==> src/rtl/fetch_queue.sv <==
// rtl/fetch_queue.sv - fetch-to-decode instruction queue with stall hold and redirect flush
// Holds {instruction, PC+4} pairs; head is zeroed (a NOP) whenever the queue is empty.
module fetch_queue #(
    parameter int DEPTH = 4,
    parameter int AW    = 2
) (
    input  logic          clk,
    input  logic          reset,
    input  logic [31:0]   instrf,
    input  logic [31:0]   pcplus4f,
    input  logic          validf,
    output logic          readyf,
    output logic [31:0]   instrd,
    output logic [31:0]   pcplus4d,
    output logic          validd,
    input  logic          stalld,
    input  logic          flushd,
    output logic [AW:0]   count
);

    localparam logic [AW:0] FULL = (AW+1)'(DEPTH);

    logic [31:0]   instr_mem_q [DEPTH];
    logic [31:0]   pc_mem_q    [DEPTH];
    logic [AW-1:0] rd_ptr_q, rd_ptr_d;
    logic [AW-1:0] wr_ptr_q, wr_ptr_d;
    logic [AW:0]   count_q,  count_d;
    logic          push, pop;

    assign readyf   = (count_q != FULL);
    assign validd   = (count_q != '0);
    assign count    = count_q;
    assign instrd   = validd ? instr_mem_q[rd_ptr_q] : 32'h0;
    assign pcplus4d = validd ? pc_mem_q[rd_ptr_q]    : 32'h0;

    assign push = validf & readyf;
    assign pop  = validd & ~stalld & ~flushd;

    // Reset and flush share one squash path; a same-cycle push is dropped.
    always_comb begin
        rd_ptr_d = rd_ptr_q;
        wr_ptr_d = wr_ptr_q;
        count_d  = count_q;
        if (reset || flushd) begin
            rd_ptr_d = '0;
            wr_ptr_d = '0;
            count_d  = '0;
        end else begin
            if (push) wr_ptr_d = wr_ptr_q + AW'(1);
            if (pop)  rd_ptr_d = rd_ptr_q + AW'(1);
            case ({push, pop})
                2'b10:   count_d = count_q + (AW+1)'(1);
                2'b01:   count_d = count_q - (AW+1)'(1);
                default: count_d = count_q;
            endcase
        end
    end

    always_ff @(posedge clk) begin
        rd_ptr_q <= rd_ptr_d;
        wr_ptr_q <= wr_ptr_d;
        count_q  <= count_d;
    end

    always_ff @(posedge clk) begin
        if (!reset && !flushd && push) begin
            instr_mem_q[wr_ptr_q] <= instrf;
            pc_mem_q[wr_ptr_q]    <= pcplus4f;
        end
    end

endmodule

==> config.mk <==
export PLATFORM = asap7
export DESIGN_NAME = fetch_queue
export DESIGN_NICKNAME = d
export VERILOG_FILES = /design/src/rtl/fetch_queue.sv
export SDC_FILE = /design/constraint.sdc
export NUM_CORES = 1
export LEC_CHECK = 0
export ABC_AREA = 1
export BUFFER_PORTS_ARGS = -buffer_cell BUFx2_ASAP7_75t_R
export CORE_MARGIN = 0.5
export CORE_UTILIZATION = 54
export CORNER = TC
export DETAILED_ROUTE_END_ITERATION = 7
export PLACE_DENSITY = 0.79
export REMOVE_ABC_BUFFERS = 1
export SYNTH_ARGS = -nofsm -noshare
export SYNTH_HDL_FRONTEND = slang
export SYNTH_SLANG_ARGS = --single-unit
==> constraint.sdc <==
# times in ps, capacitances in fF
create_clock -name clk -period 240 [get_ports clk]
set_input_delay 36 -clock clk [delete_from_list [all_inputs] [get_ports clk]]
set_output_delay 36 -clock clk [all_outputs]
set_load 1 [all_outputs]
* Word level (Yosys, flattened, before mapping)
Memories as Yosys holds them, arrays and structs flattened. A register that Yosys moved wholly into a read port is not among the register bits.
Index checks and enable logic that the tools add are counted.
W data, S select, Z words.
** Word-level totals
- Logic and storage cells :: 33
- Memories kept :: 2
- Register bits after elaboration :: 7
- Output and inout bits :: 69
- Bits of input ports :: 69
- RAM bits :: 256
** Cells by class
- Add/subtract/negate cells :: 4
- Reductions and logical operators :: 7
- Eq/ne operators :: 3
- Mux-type cells :: 9
- Bitwise gates (word level) :: 5
** Memories
- instr_mem_q :: depth 4, width 32, read ports 1, clocked after memory_dff 1, write ports 1, RTL line 23 : logic [31:0] instr_mem_q [DEPTH];
- pc_mem_q :: depth 4, width 32, read ports 1, clocked after memory_dff 1, write ports 1, RTL line 24 : logic [31:0] pc_mem_q [DEPTH];
** Operators by type and width (number)
- $mux W32 :: 2
- $mux W2 :: 4
- $pmux W3 S2 :: 1
- $add A2 B1 Y2 const B :: 2
- $add A3 B1 Y3 const B :: 1
- $and A1 B1 Y1 :: 3
- $ne A3 B3 Y1 const B :: 1
- $reduce_bool A3 Y1 :: 1
- $sub A3 B1 Y3 const B :: 1
- $eq A2 B1 Y1 const B :: 1
- $eq A2 B2 Y1 const B :: 1
- $logic_and A1 B1 Y1 :: 2
- $logic_not A1 Y1 :: 2
- $mux W1 :: 2
- $not A1 Y1 :: 2
- $reduce_bool A2 Y1 :: 1
- $logic_or A1 B1 Y1 :: 1

* Longest topological paths before layout
Gate-level depths: netlist of run 1.
- Depth in word-level cells :: 5
- Gate-level depth with buffers :: 8
- Depth with buffers taken out :: 7

* Worst setup path after synthesis of run 1
OpenSTA, ideal clock, no wires.
- Path kind :: reg2reg
- Start :: register count_q[1], in the netlist count[1]
- End :: memory instr_mem_q[3][21]
- Arrival time :: 244.1 ps
- Setup slack :: -23.7 ps
- Cell stages (with the launch flop) :: 9
- Setup time :: 19.6 ps
- Required time :: 220.4 ps
- Path buffers :: 2
- Clock period less this slack :: 263.7 ps
- Cells stage by stage :: DFFHQNx1 -> NAND2x2 -> OAI21x1 -> NOR2x2 -> AND2x4 -> BUFx12f -> BUFx12f -> NOR2x1 -> AO21x1
** Between the ends
- Longest elaborated chain between the ends :: 5
** RTL lines
- start, declared :: RTL line 27 : logic [AW:0] count_q, count_d;
- start signal, assigned :: RTL line 62 : count_q <= count_d;
- $ne A3 B3 Y1 :: RTL line 30 : assign readyf = (count_q != FULL);
- $and A1 B1 Y1 :: RTL line 36 : assign push = validf & readyf;
- $logic_and A1 B1 Y1 :: RTL line 66 : if (!reset && !flushd && push) begin
- $mux W1 :: RTL line 66
- $mux W1 (not written as such) :: RTL line 67 : instr_mem_q[wr_ptr_q] <= instrf;
- end, declared :: RTL line 23
Every way passes these cells.

* Worst setup path in the final report of run 1
- Start :: register count_q[0], in the netlist count[0]
- End :: output instrd[13]
** Between the ends
- Longest elaborated chain between the ends :: 2
** RTL lines
- $reduce_bool A3 Y1 :: RTL line 31 : assign validd = (count_q != '0);
- $mux W32 :: RTL line 33 : assign instrd = validd ? instr_mem_q[rd_ptr_q] : 32'h0;
- end, declared :: RTL line 13 : output logic [31:0] instrd,
Every way passes these cells.

==> reports/summary.log, run 1 <==
[drt] per-cell routed wire length 2.24 microns
[cells_and_area] commonest non-fill, non-tap cell in the layout AO21x1
[drt] routed length on M2 1470 microns
[status] failing checks negative setup slack
[timing] worst relative slew slack 0.712
[synthesis] Synth warnings 1
[clocking] clock tree from TritonCTS done
[floorplan] Total Die Area 353 sq um
[timing] final setup vio count 330
[placement] placer's final routability congestion estimate 0.546
[drt] final antenna-violating net count 0
[clocking] library cell used as clock root buffer BUFx4
[drt] top routing layer in use M5
[worst_setup_path] startpoint type of the worst setup path register
[floorplan] height of the die 18.8 microns
[worst_setup_path] endpoint arrival time on the critical path 332 ps
[floorplan] Site Rows 65
[clocking] Max Buffers Root-to-Sink 3
[drt] Iteration-0 DRC Markers 263
[drt] via count 13500
[clocking] total CTS buffers 31
[pwr] overall power consumption 0.00365 W
[synthesis] main flop type after synthesis DFFHQNx1
[global_routing] total overflow reported by the global router 0
[cells_and_area] Area growth, synth to finish 36.6%
[timing] final critical-path required period 368 ps
[min_path] type of the most critical hold path input pin to register
[floorplan] die outline width 18.8 microns
[synthesis] total of flip-flops plus latches after synthesis 265
[synthesis] Gate Count Post-Synth 1258
[synthesis] per-instance average area after synthesis 0.136 sq um
[cells_and_area] finished layout cell area 234 sq um
[cells_and_area] fin nets 1769
[synthesis] number of library cell types mapped by synthesis 25
[drt] first-pass iteration count of the detailed router 4
[placement] Port Buffer Count 137
[clocking] H-tree depth reported by CTS 1
[timing] measured slew at the worst slew-check pin 92.2 ps
[timing] post-route clock period utilization 1.53
[synthesis] post-synthesis cell area 171 sq um
[synthesis] fraction of registers with async set or reset after synthesis 0
[drt] routed length on M3 2050 microns
[cells_and_area] share of layout cells above drive strength 1 0.461
[timing] final critical-path setup slack -128 ps
[status] run status finished with violations
[pwr] worst ir drop on vdd 5.19 mV
[cells_and_area] total inserted antenna cells 0
[worst_setup_path] category of the critical setup timing path register to output port
[floorplan] I/O pins 138
[timing] Max Clock Skew 8.32 ps
[worst_setup_path] element type at the critical path end output port
[drt] Final Routed Wirelength 4150 microns
[global_routing] number of global-route vias before repair 11800
[timing] Hold Vio Cnt, Final 0
[timing] Max Clock Freq 2720 MHz
[placement] worst setup slack before clock tree synthesis -19.6 ps
[drt] detailed-routed wire length on M4 538 microns
[worst_setup_path] CP required 204 ps
[worst_setup_path] maximum fanout along the worst path 29
[global_routing] pin count of the biggest net entering global routing 41
[pwr] PD cells 15600 nW/um^2
[pwr] leakage dissipation 256 nW
[placement] post-detailed-placement cell area 182 sq um
[drt] Avg Vias per Cell 7.29
[job] MaxCap Viol Count 0
[synthesis] sequential element share of the synthesized area 0.452
[global_routing] first-pass GRT wire length 5740 microns
[timing] final-report max-slew violation count 0
[timing] tightest hold margin 4.57 ps
[timing] unrepaired setup endpoints after global routing yes
[clocking] clock-pin slew of the registers on the worst-case setup and hold paths 17 ps
[global_routing] overall fraction of global-route tracks in use 0.125
[placement] Detail Placement HPWL 2100 microns
[floorplan] starting density of the core 0.550
[clocking] worst skew pair latency 104 ps
[cells_and_area] highest-count cells in the layout ignoring fill and taps AO21x1, BUFx2, DFFHQNx1
[cells_and_area] Final Instance Count excl. Fillers 1853
[clocking] number of clock sinks 265
[placement] Inst Count DP 1505
[cells_and_area] Filler Cells Inserted 1213
[drt] DR DRC count 0
[floorplan] core area 311 sq um
==> final timing paths <==
| check | start | to | slack [ps] | depth (start not counted) |
|---|---|---|---|---|
| max | count[0] | instrd[13] | -128 | 6 |
| min | flushd | count[2] | 5 | 6 |
| max reg2reg | count[0] | pc_mem_q[0][24] | -65 | 10 |
| min reg2reg | rd_ptr_q[1] | register | 68 | 2 |
==> synthesized netlist by cell type, types with 2 or more instances <==
cell type	number	area share
OA21x2	6	0.0036
AO21x2	45	0.027
AND2x2	2	0.0010
INVx2	2	0.00068
INVx1	10	0.0026
AOI21x1	67	0.046
BUFx12f	21	0.032
AO21x1	469	0.24
AND2x4	3	0.0026
BUFx4f	20	0.014
NAND3x1	2	0.0019
BUFx6f	7	0.0060
BUFx2	51	0.022
OAI21x1	5	0.0034
NAND2x1	5	0.0026
BUFx3	5	0.0026
NOR2x1	266	0.14
DFFHQNx1	265	0.45
==> per-stage QoR <==
stage          utilization  setup TNS [ps]
6_report             0.752          -20186
5_1_grt              0.752          -22748
2_1_floorplan            -          -93653
4_1_cts              0.690          -15045
3_5_place_dp         0.586           -1932
3_3_place_gp         0.586           -1544
==> state kept, by name, summed over array words and instances (netlist names), named ones only <==
signal / flops
pc_mem_q: 128
rd_ptr_q: 2
instr_mem_q: 128
count: 3
wr_ptr_q: 2
==> power by group <==
part / internal (W) / total [W] / switching [W]
logic: 0.000495 / 0.000783 / 0.000288
clock network: 0.000580 / 0.00105 / 0.000467
registers: 0.00163 / 0.00182 / 0.000183
total: 0.00271 / 0.00365 / 0.000937
==> area by class of cell <==
class / instances / area (sq um) / area share
inverters: 12 / 0.700 / 0.00300
clock buffers: 54 / 7.67 / 0.0328
well taps: 130 / 3.79 / 0.0162
repair buffers: 505 / 53.3 / 0.228
flip-flops and latches: 265 / 77.3 / 0.331
multi-input cells: 885 / 90.6 / 0.388
clock inverters: 2 / 0.146 / 0.000624
==> metal layers <==
| metal | vias up | track usage |
|---|---|---|
| M1 | 5169 | - |
| M4 | 126 | 0.0194 |
| M3 | 998 | 0.254 |
| M6 | 0 | 0 |
| M7 | - | 0 |
| M2 | 7208 | 0.314 |
| M5 | 0 | 0.0197 |
==> repair_timing <==
item                                    in CTS  in global routing
setup buffers                               17                 22
cloned                                      25                 32
pin swaps                                   12                 29
hold buffers                               198                  0
endpoints found under the hold margin      261                  0
endpoints found under the setup margin     272                328
gates resized for setup                    131                243
==> kinds of logic after synthesis <==
kind of cell / share of synthesized area
and+or+nand+nor: 0.148
xor gates and xnor gates: 0.000938
buffers and inverters: 0.0794
AOI/OAI and AO/OA: 0.320
DFF: 0.452
==> worst max-delay path, cell delays in order (launching register included) <==
cell      delay (ps)
DFFHQNx1          64
NAND2x2           23
BUFx6f            21
NOR2x2            15
BUFx12f           26
AOI21x1           26
BUFx2             25
(Power assumes the default switching activity.)
==> run 2: changes to the inputs <==
Settings changed: CELL_PAD_IN_SITES_DETAIL_PLACEMENT set to 2, CELL_PAD_IN_SITES_GLOBAL_PLACEMENT set to 2, CORE_UTILIZATION 54 to 36, PLACE_DENSITY 0.79 to unset, PLACE_DENSITY_LB_ADDON set to 0.1, SLEW_MARGIN set to 5, TNS_END_PERCENT set to 1.
==> run 2 against run 1 <==
  * Highest routed layer unchanged
  * Via count down 13%
  * Global-route usage down 3.2 points
  * Design area down 13%
  * Count of clock-buffer cells in the layout down 26
  * First-iteration DRC count down 32%
  * The run still ends with negative setup slack unresolved
  * Wire length down 4.3%
  * Critical endpoint is now pcplus4d[8]
  * Largest cell class unchanged
  * Worst setup slack better by 19 ps
==> reports/summary.log, run 2 (same netlist as run 1, synthesis figures left out) <==
[status] run status finished with violations
[status] failing checks negative setup slack
[pwr] overall power consumption 0.00352 W [-3.3%]
[worst_setup_path] startpoint type of the worst setup path register
[cells_and_area] share of layout cells above drive strength 1 0.298 [-0.163]
[timing] Hold Vio Cnt, Final 0 [unchanged]
[drt] final antenna-violating net count 0 [unchanged]
[timing] unrepaired setup endpoints after global routing yes
[drt] Avg Vias per Cell 6.93 [-4.9%]
[timing] Max Clock Freq 2860 MHz [+5.4%]
[cells_and_area] Final Instance Count excl. Fillers 1704 [-8.0%]
[worst_setup_path] CP max-delay cell DFFHQNx3
[timing] final critical-path setup slack -109 ps [+18.8 ps]
[worst_setup_path] ordered list of cells on the worst path BUFx12f -> BUFx6f -> AO21x1 -> AO21x1 -> AOI21x1 -> BUFx2
[floorplan] starting density of the core 0.365 [-0.185]
[timing] tightest hold margin 9.96 ps [+5.39 ps]
[worst_setup_path] category of the critical setup timing path register to output port
[drt] per-cell routed wire length 2.33 microns [+4.0%]
[placement] Port Buffer Count 137 [unchanged]
[drt] first-pass iteration count of the detailed router 4 [unchanged]
[min_path] hold path startpoint pcplus4f[22]
[clocking] library cell used as clock root buffer BUFx8
[drt] DR DRC count 0 [unchanged]
[floorplan] core area 469 sq um [+51%]
[timing] measured slew at the worst slew-check pin 59.3 ps [-33.0 ps]
[worst_setup_path] maximum fanout along the worst path 11 [-62%]
[worst_setup_path] Critical Path Max Stage Delay 84 ps [+20 ps]
[floorplan] height of the die 22.8 microns [+21%]
[worst_setup_path] reg-to-reg critical path startpoint count[1]
[clocking] Max Buffers Root-to-Sink 3 [unchanged]
[floorplan] Site Rows 80 [+23%]
[placement] worst setup slack before clock tree synthesis -25.2 ps [-5.65 ps]
[clocking] H-tree depth reported by CTS 1 [unchanged]
[timing] final setup vio count 323 [-2.1%]
[placement] placer's final routability congestion estimate 0.510 [-6.7%]
[drt] Iteration-0 DRC Markers 178 [-32%]
[placement] Detail Placement HPWL 2600 microns [+24%]
[global_routing] number of global-route vias before repair 11900 [+0.40%]
[placement] Inst Count DP 1540 [+2.3%]
[pwr] leakage dissipation 200 nW [-22%]
[job] MaxCap Viol Count 0 [unchanged]
[clocking] number of clock sinks 265 [unchanged]
[worst_setup_path] CP required 204 ps [about the same]
[timing] worst relative slew slack 0.815 [+0.103]
[worst_setup_path] slack of the worst reg-to-reg path -34 ps [+31 ps]
[global_routing] pin count of the biggest net entering global routing 31 [-24%]
[clocking] clock-pin slew of the registers on the worst-case setup and hold paths 17 ps [about the same]
[global_routing] total overflow reported by the global router 0 [unchanged]
[timing] final critical-path required period 349 ps [-18.8 ps]
[global_routing] overall fraction of global-route tracks in use 0.0929 [-0.0319]
[global_routing] first-pass GRT wire length 6220 microns [+8.3%]
[pwr] PD cells 17300 nW/um^2 [+11%]
[worst_setup_path] CP top delay family flip-flops
[worst_setup_path] count of buffer and inverter cells on the critical path 3 [unchanged]
[drt] via count 11800 [-13%]
[worst_setup_path] logic depth of the worst register-to-register path 9 [-1]
[cells_and_area] highest-count cells in the layout ignoring fill and taps AO21x1, NOR2x1, DFFHQNx1
[min_path] Hold Crit Endpoint pc_mem_q[0][22]
[floorplan] die outline width 22.8 microns [+21%]
[clocking] total CTS buffers 17 [-45%]
[clocking] clock tree from TritonCTS done
[timing] final-report max-slew violation count 0 [unchanged]
[floorplan] I/O pins 138 [unchanged]
[floorplan] Total Die Area 520 sq um [+47%]
[pwr] worst ir drop on vdd 11.3 mV [+120%]
[cells_and_area] Area growth, synth to finish 19.1%
[worst_setup_path] most common cell type on the critical path AO21x1
[timing] post-route clock period utilization 1.46 [-0.0782]
[drt] Final Routed Wirelength 3970 microns [-4.3%]
[min_path] cell depth of the worst hold path 4 [-2]
[worst_setup_path] endpoint of the worst register-to-register path instr_mem_q[0][29]
[timing] Max Clock Skew 7.63 ps [-0.686 ps]
[min_path] type of the most critical hold path input pin to register
[cells_and_area] end-of-flow core utilization 0.434 [-0.317]
[worst_setup_path] element type at the critical path end output port
[cells_and_area] total inserted antenna cells 0 [unchanged]
[cells_and_area] fin nets 1604 [-9.3%]
[clocking] worst skew pair latency 85 ps [-19 ps]
[cells_and_area] commonest non-fill, non-tap cell in the layout AO21x1
[worst_setup_path] endpoint arrival time on the critical path 313 ps [-19 ps]
-- run 2: worst reg2reg max path, delay by kind of cell (launching register included) --
kind                   cells  stage delay (ps)
and+or+nand+nor            4               82
buffers and inverters      3               82
DFF                        1               64
AOI/OAI and AO/OA          2               32
-- run 2: worst max-delay path by stage --
stage,startpoint,to,slack (ps),cells after the start
4_1_cts,register,instrd[4],-113,6
5_1_grt,register,instrd[4],-124,6
3_3_place_gp,register,instrd[4],-25,6
6_report,register,pcplus4d[8],-109,6
2_1_floorplan,register,instrd[0],-763,4
3_5_place_dp,register,instrd[4],-25,6
-- run 2: power by group --
group	switching [W]	internal, W
Combinational	0.000257	0.000411
Clock	0.000468	0.000617
Sequential	0.000139	0.00163
-- run 2: final cells by class --
cell class / instances / area (sq um)
Clock buffer: 28 / 7.12
Fill cell: 2878 / 265
Inverter: 12 / 0.642
Multi-Input combinational cell: 877 / 80.3
Sequential cell: 265 / 77.3
Tap cell: 160 / 4.67
Timing Repair Buffer: 362 / 33.5
-- run 2: metrics by stage --
stage	TNS (ps)	cell area, sq um
2_1_floorplan	-93653	158
3_3_place_gp	-4395	184
3_5_place_dp	-5104	184
4_1_cts	-12068	203
5_1_grt	-15181	204
6_report	-11196	204
-- run 2: routing by layer --
metal  GRT usage  wire length [microns]  vias up
M1             -                      -     4817
M2         0.233                   1830     6577
M3         0.189                   1880      320
M4        0.0143                    169       99
M5        0.0151                     84        0
M6             0                      0        0
M7             0                      0        -
-- run 2: timing repair --
action,in CTS,in global routing
setup buffers,2,0
setup endpoints to repair,324,324
pin swaps,9,8
gates resized for setup,52,6
hold buffers,132,0
endpoints found under the hold margin,258,0
gates cloned,1,1
==> run 3: changes to the inputs <==
Settings changed: CORE_ASPECT_RATIO set to 1.1.
==> run 3 against run 2 <==
  * The flow still finishes with violations (negative setup slack)
  * Via count up 0.39%
  * Total power down 2.7%
  * Die area about the same
  * Wire length down 1.0%
  * Critical path depth up 1
  * First-iteration DRC count up 6.7%
  * Non-clock buffer count up 3
  * Register-to-register slack worse by 6 ps
  * Combinational power about the same
  * Critical endpoint is now pcplus4d[14]
  * Largest power group unchanged
==> reports/summary.log, run 3 (same netlist as run 1, synthesis figures left out) <==
[floorplan] Site Rows 84 [+5.0%]
[timing] final-report max-slew violation count 0 [unchanged]
[timing] final critical-path setup slack -109 ps [+0.148 ps]
[drt] via count 11900 [+0.39%]
[timing] Hold Vio Cnt, Final 0 [unchanged]
[clocking] clock-pin slew of the registers on the worst-case setup and hold paths 17 ps [about the same]
[drt] final antenna-violating net count 0 [unchanged]
[clocking] total CTS buffers 17 [unchanged]
[placement] placer's final routability congestion estimate 0.523 [+2.5%]
[timing] measured slew at the worst slew-check pin 97.6 ps [+38.4 ps]
[timing] Max Clock Skew 8.49 ps [+0.855 ps]
[drt] Iteration-0 DRC Markers 190 [+6.7%]
[min_path] type of the most critical hold path input pin to register
[floorplan] I/O pins 138 [unchanged]
[floorplan] height of the die 23.9 microns [+4.7%]
[placement] Inst Count DP 1543 [+0.19%]
[cells_and_area] fin nets 1608 [+0.25%]
[clocking] Max Buffers Root-to-Sink 3 [unchanged]
[drt] first-pass iteration count of the detailed router 3 [-1]
[timing] post-route clock period utilization 1.45 [about the same]
[pwr] worst ir drop on vdd 6.33 mV [-44%]
[pwr] total internal power 0.00257 W [-3.6%]
[cells_and_area] Area growth, synth to finish 19.5%
[worst_setup_path] startpoint type of the worst setup path register
[cells_and_area] highest-count cells in the layout ignoring fill and taps AO21x1, NOR2x1, DFFHQNx1
[clocking] library cell used as clock root buffer BUFx8
[status] run status finished with violations
[timing] final setup vio count 258 [-20%]
[global_routing] first-pass GRT wire length 6140 microns [-1.2%]
[worst_setup_path] endpoint arrival time on the critical path 313 ps [about the same]
[cells_and_area] total inserted antenna cells 0 [unchanged]
[worst_setup_path] element type at the critical path end output port
[floorplan] core area 470 sq um [+0.30%]
[clocking] worst skew pair latency 86 ps [about the same]
[timing] Max Clock Freq 2860 MHz [about the same]
[cells_and_area] end-of-flow core utilization 0.435 [about the same]
[floorplan] Total Die Area 520 sq um [about the same]
[placement] Port Buffer Count 137 [unchanged]
[drt] Final Routed Wirelength 3930 microns [-1.0%]
[global_routing] total overflow reported by the global router 0 [unchanged]
[global_routing] pin count of the biggest net entering global routing 41 [+32%]
[pwr] Clk network pwr share 0.289 [-0.019]
[pwr] leakage dissipation 203 nW [+1.6%]
[cells_and_area] Filler Cells Inserted 2905 [+0.94%]
[timing] worst relative slew slack 0.695 [-0.120]
[clocking] number of clock sinks 265 [unchanged]
[pwr] combinational share of power 0.195 [+0.006]
[placement] Detail Placement HPWL 2570 microns [-1.3%]
[worst_setup_path] category of the critical setup timing path register to output port
[pwr] PD cells 16800 nW/um^2 [-3.1%]
[global_routing] number of global-route vias before repair 12000 [+1.4%]
[pwr] Net Sw Power 0.000864 W [about the same]
[floorplan] die outline width 21.8 microns [-4.5%]
[timing] unrepaired setup endpoints after global routing yes
[job] MaxCap Viol Count 0 [unchanged]
[global_routing] overall fraction of global-route tracks in use 0.0905 [-0.00244]
[floorplan] starting density of the core 0.364 [-0.00108]
[cells_and_area] Final Instance Count excl. Fillers 1716 [+0.70%]
[worst_setup_path] CP required 204 ps [about the same]
[cells_and_area] commonest non-fill, non-tap cell in the layout AO21x1
[clocking] H-tree depth reported by CTS 1 [unchanged]
[worst_setup_path] maximum fanout along the worst path 21 [+10]
[clocking] clock tree from TritonCTS done
[status] failing checks negative setup slack
[pwr] proportion of power drawn by flip-flops and latches 0.516 [+0.013]
[drt] per-cell routed wire length 2.29 microns [-1.7%]
[drt] Avg Vias per Cell 6.91 [-0.31%]
[timing] final critical-path required period 349 ps [-0.148 ps]
[pwr] Net Sw Frac 0.252 [+0.00694]
[drt] DR DRC count 0 [unchanged]
[cells_and_area] share of layout cells above drive strength 1 0.300 [+0.00246]
-- run 3: cell count changes in the layout (fill, tap and decap cells not counted), moves of 2 or more --
cell / change
BUFx10: +2
BUFx12f: +4
BUFx2: -8
BUFx3: +11
BUFx6f: -9
INVx3: +4
INVx6: +2
-- run 3: layout make-up --
cell class              instances  area, sq um  share of cell area
multi-input cells             877         80.4               0.393
flip-flops and latches        265         77.3               0.378
repair buffers                365         34.7               0.170
clock buffers                  23         5.89              0.0288
well taps                     168         4.90              0.0240
inverters                      12        0.656             0.00321
clock inverters                 5        0.408             0.00200
repair inverters                1       0.0875            0.000428
-- run 3: final timing paths --
check / startpoint / endpoint / slack, ps / cells after the start
worst min register to register: rd_ptr_q[1] / register / 69 / 2
worst max register to register: count[0] / instr_mem_q[0][20] / -39 / 8
worst min-delay path: pcplus4f[29] / pc_mem_q[0][29] / 10 / 4
worst max-delay path: register / pcplus4d[14] / -109 / 7
-- run 3: repair_timing --
action                                  CTS  global route
endpoints found under the hold margin   258             0
cloned                                    2             1
resized for setup                        79             7
endpoints found under the setup margin  324           324
setup buffers                             9             2
hold buffers                            131             0
pin swaps                                25            11
-- run 3: stage by stage --
stage	power (W)	cell area [sq um]	hold slack (ps)	setup TNS [ps]	setup slack [ps]
after global routing	0.00353	204	5.86	-12184	-121
final	0.00343	204	10.1	-9043	-109
after global placement	0.00243	184	63.9	-2786	-18.1
after floorplan	0.00231	158	44.2	-93653	-763
after CTS	0.00346	204	4.80	-9232	-110
after detailed placement	0.00244	184	64.9	-3876	-20.6
-- run 3: critical path, cell delays in order (launching register included) --
cell and delay (ps):
DFFHQNx3 70, BUFx4f 28, INVx4 15, BUFx12f 24
AO21x1 25, AO21x1 25, AOI21x1 15, BUFx2 21
-- run 3: power by group through the flow --
stage | sequential, W | clock [W] | combinational [W]
6_report | 0.00177 | 0.000993 | 0.000668
3_3_place_gp | 0.00181 | 0 | 0.000618
5_1_grt | 0.00178 | 0.00105 | 0.000705
4_1_cts | 0.00177 | 0.00101 | 0.000673
2_1_floorplan | 0.00180 | 0 | 0.000510
3_5_place_dp | 0.00181 | 0 | 0.000625
-- run 3: per-layer routing --
metal | global-route usage | wire, microns | up-vias | part of all wire
M6 | 0 | 0 | 0 | 0
M4 | 0.0151 | 150 | 97 | 0.038
M3 | 0.192 | 1930 | 309 | 0.49
M5 | 0.0149 | 80 | 0 | 0.020
M1 | - | - | 4825 | -
M2 | 0.214 | 1770 | 6628 | 0.45
M7 | 0 | 0 | - | 0
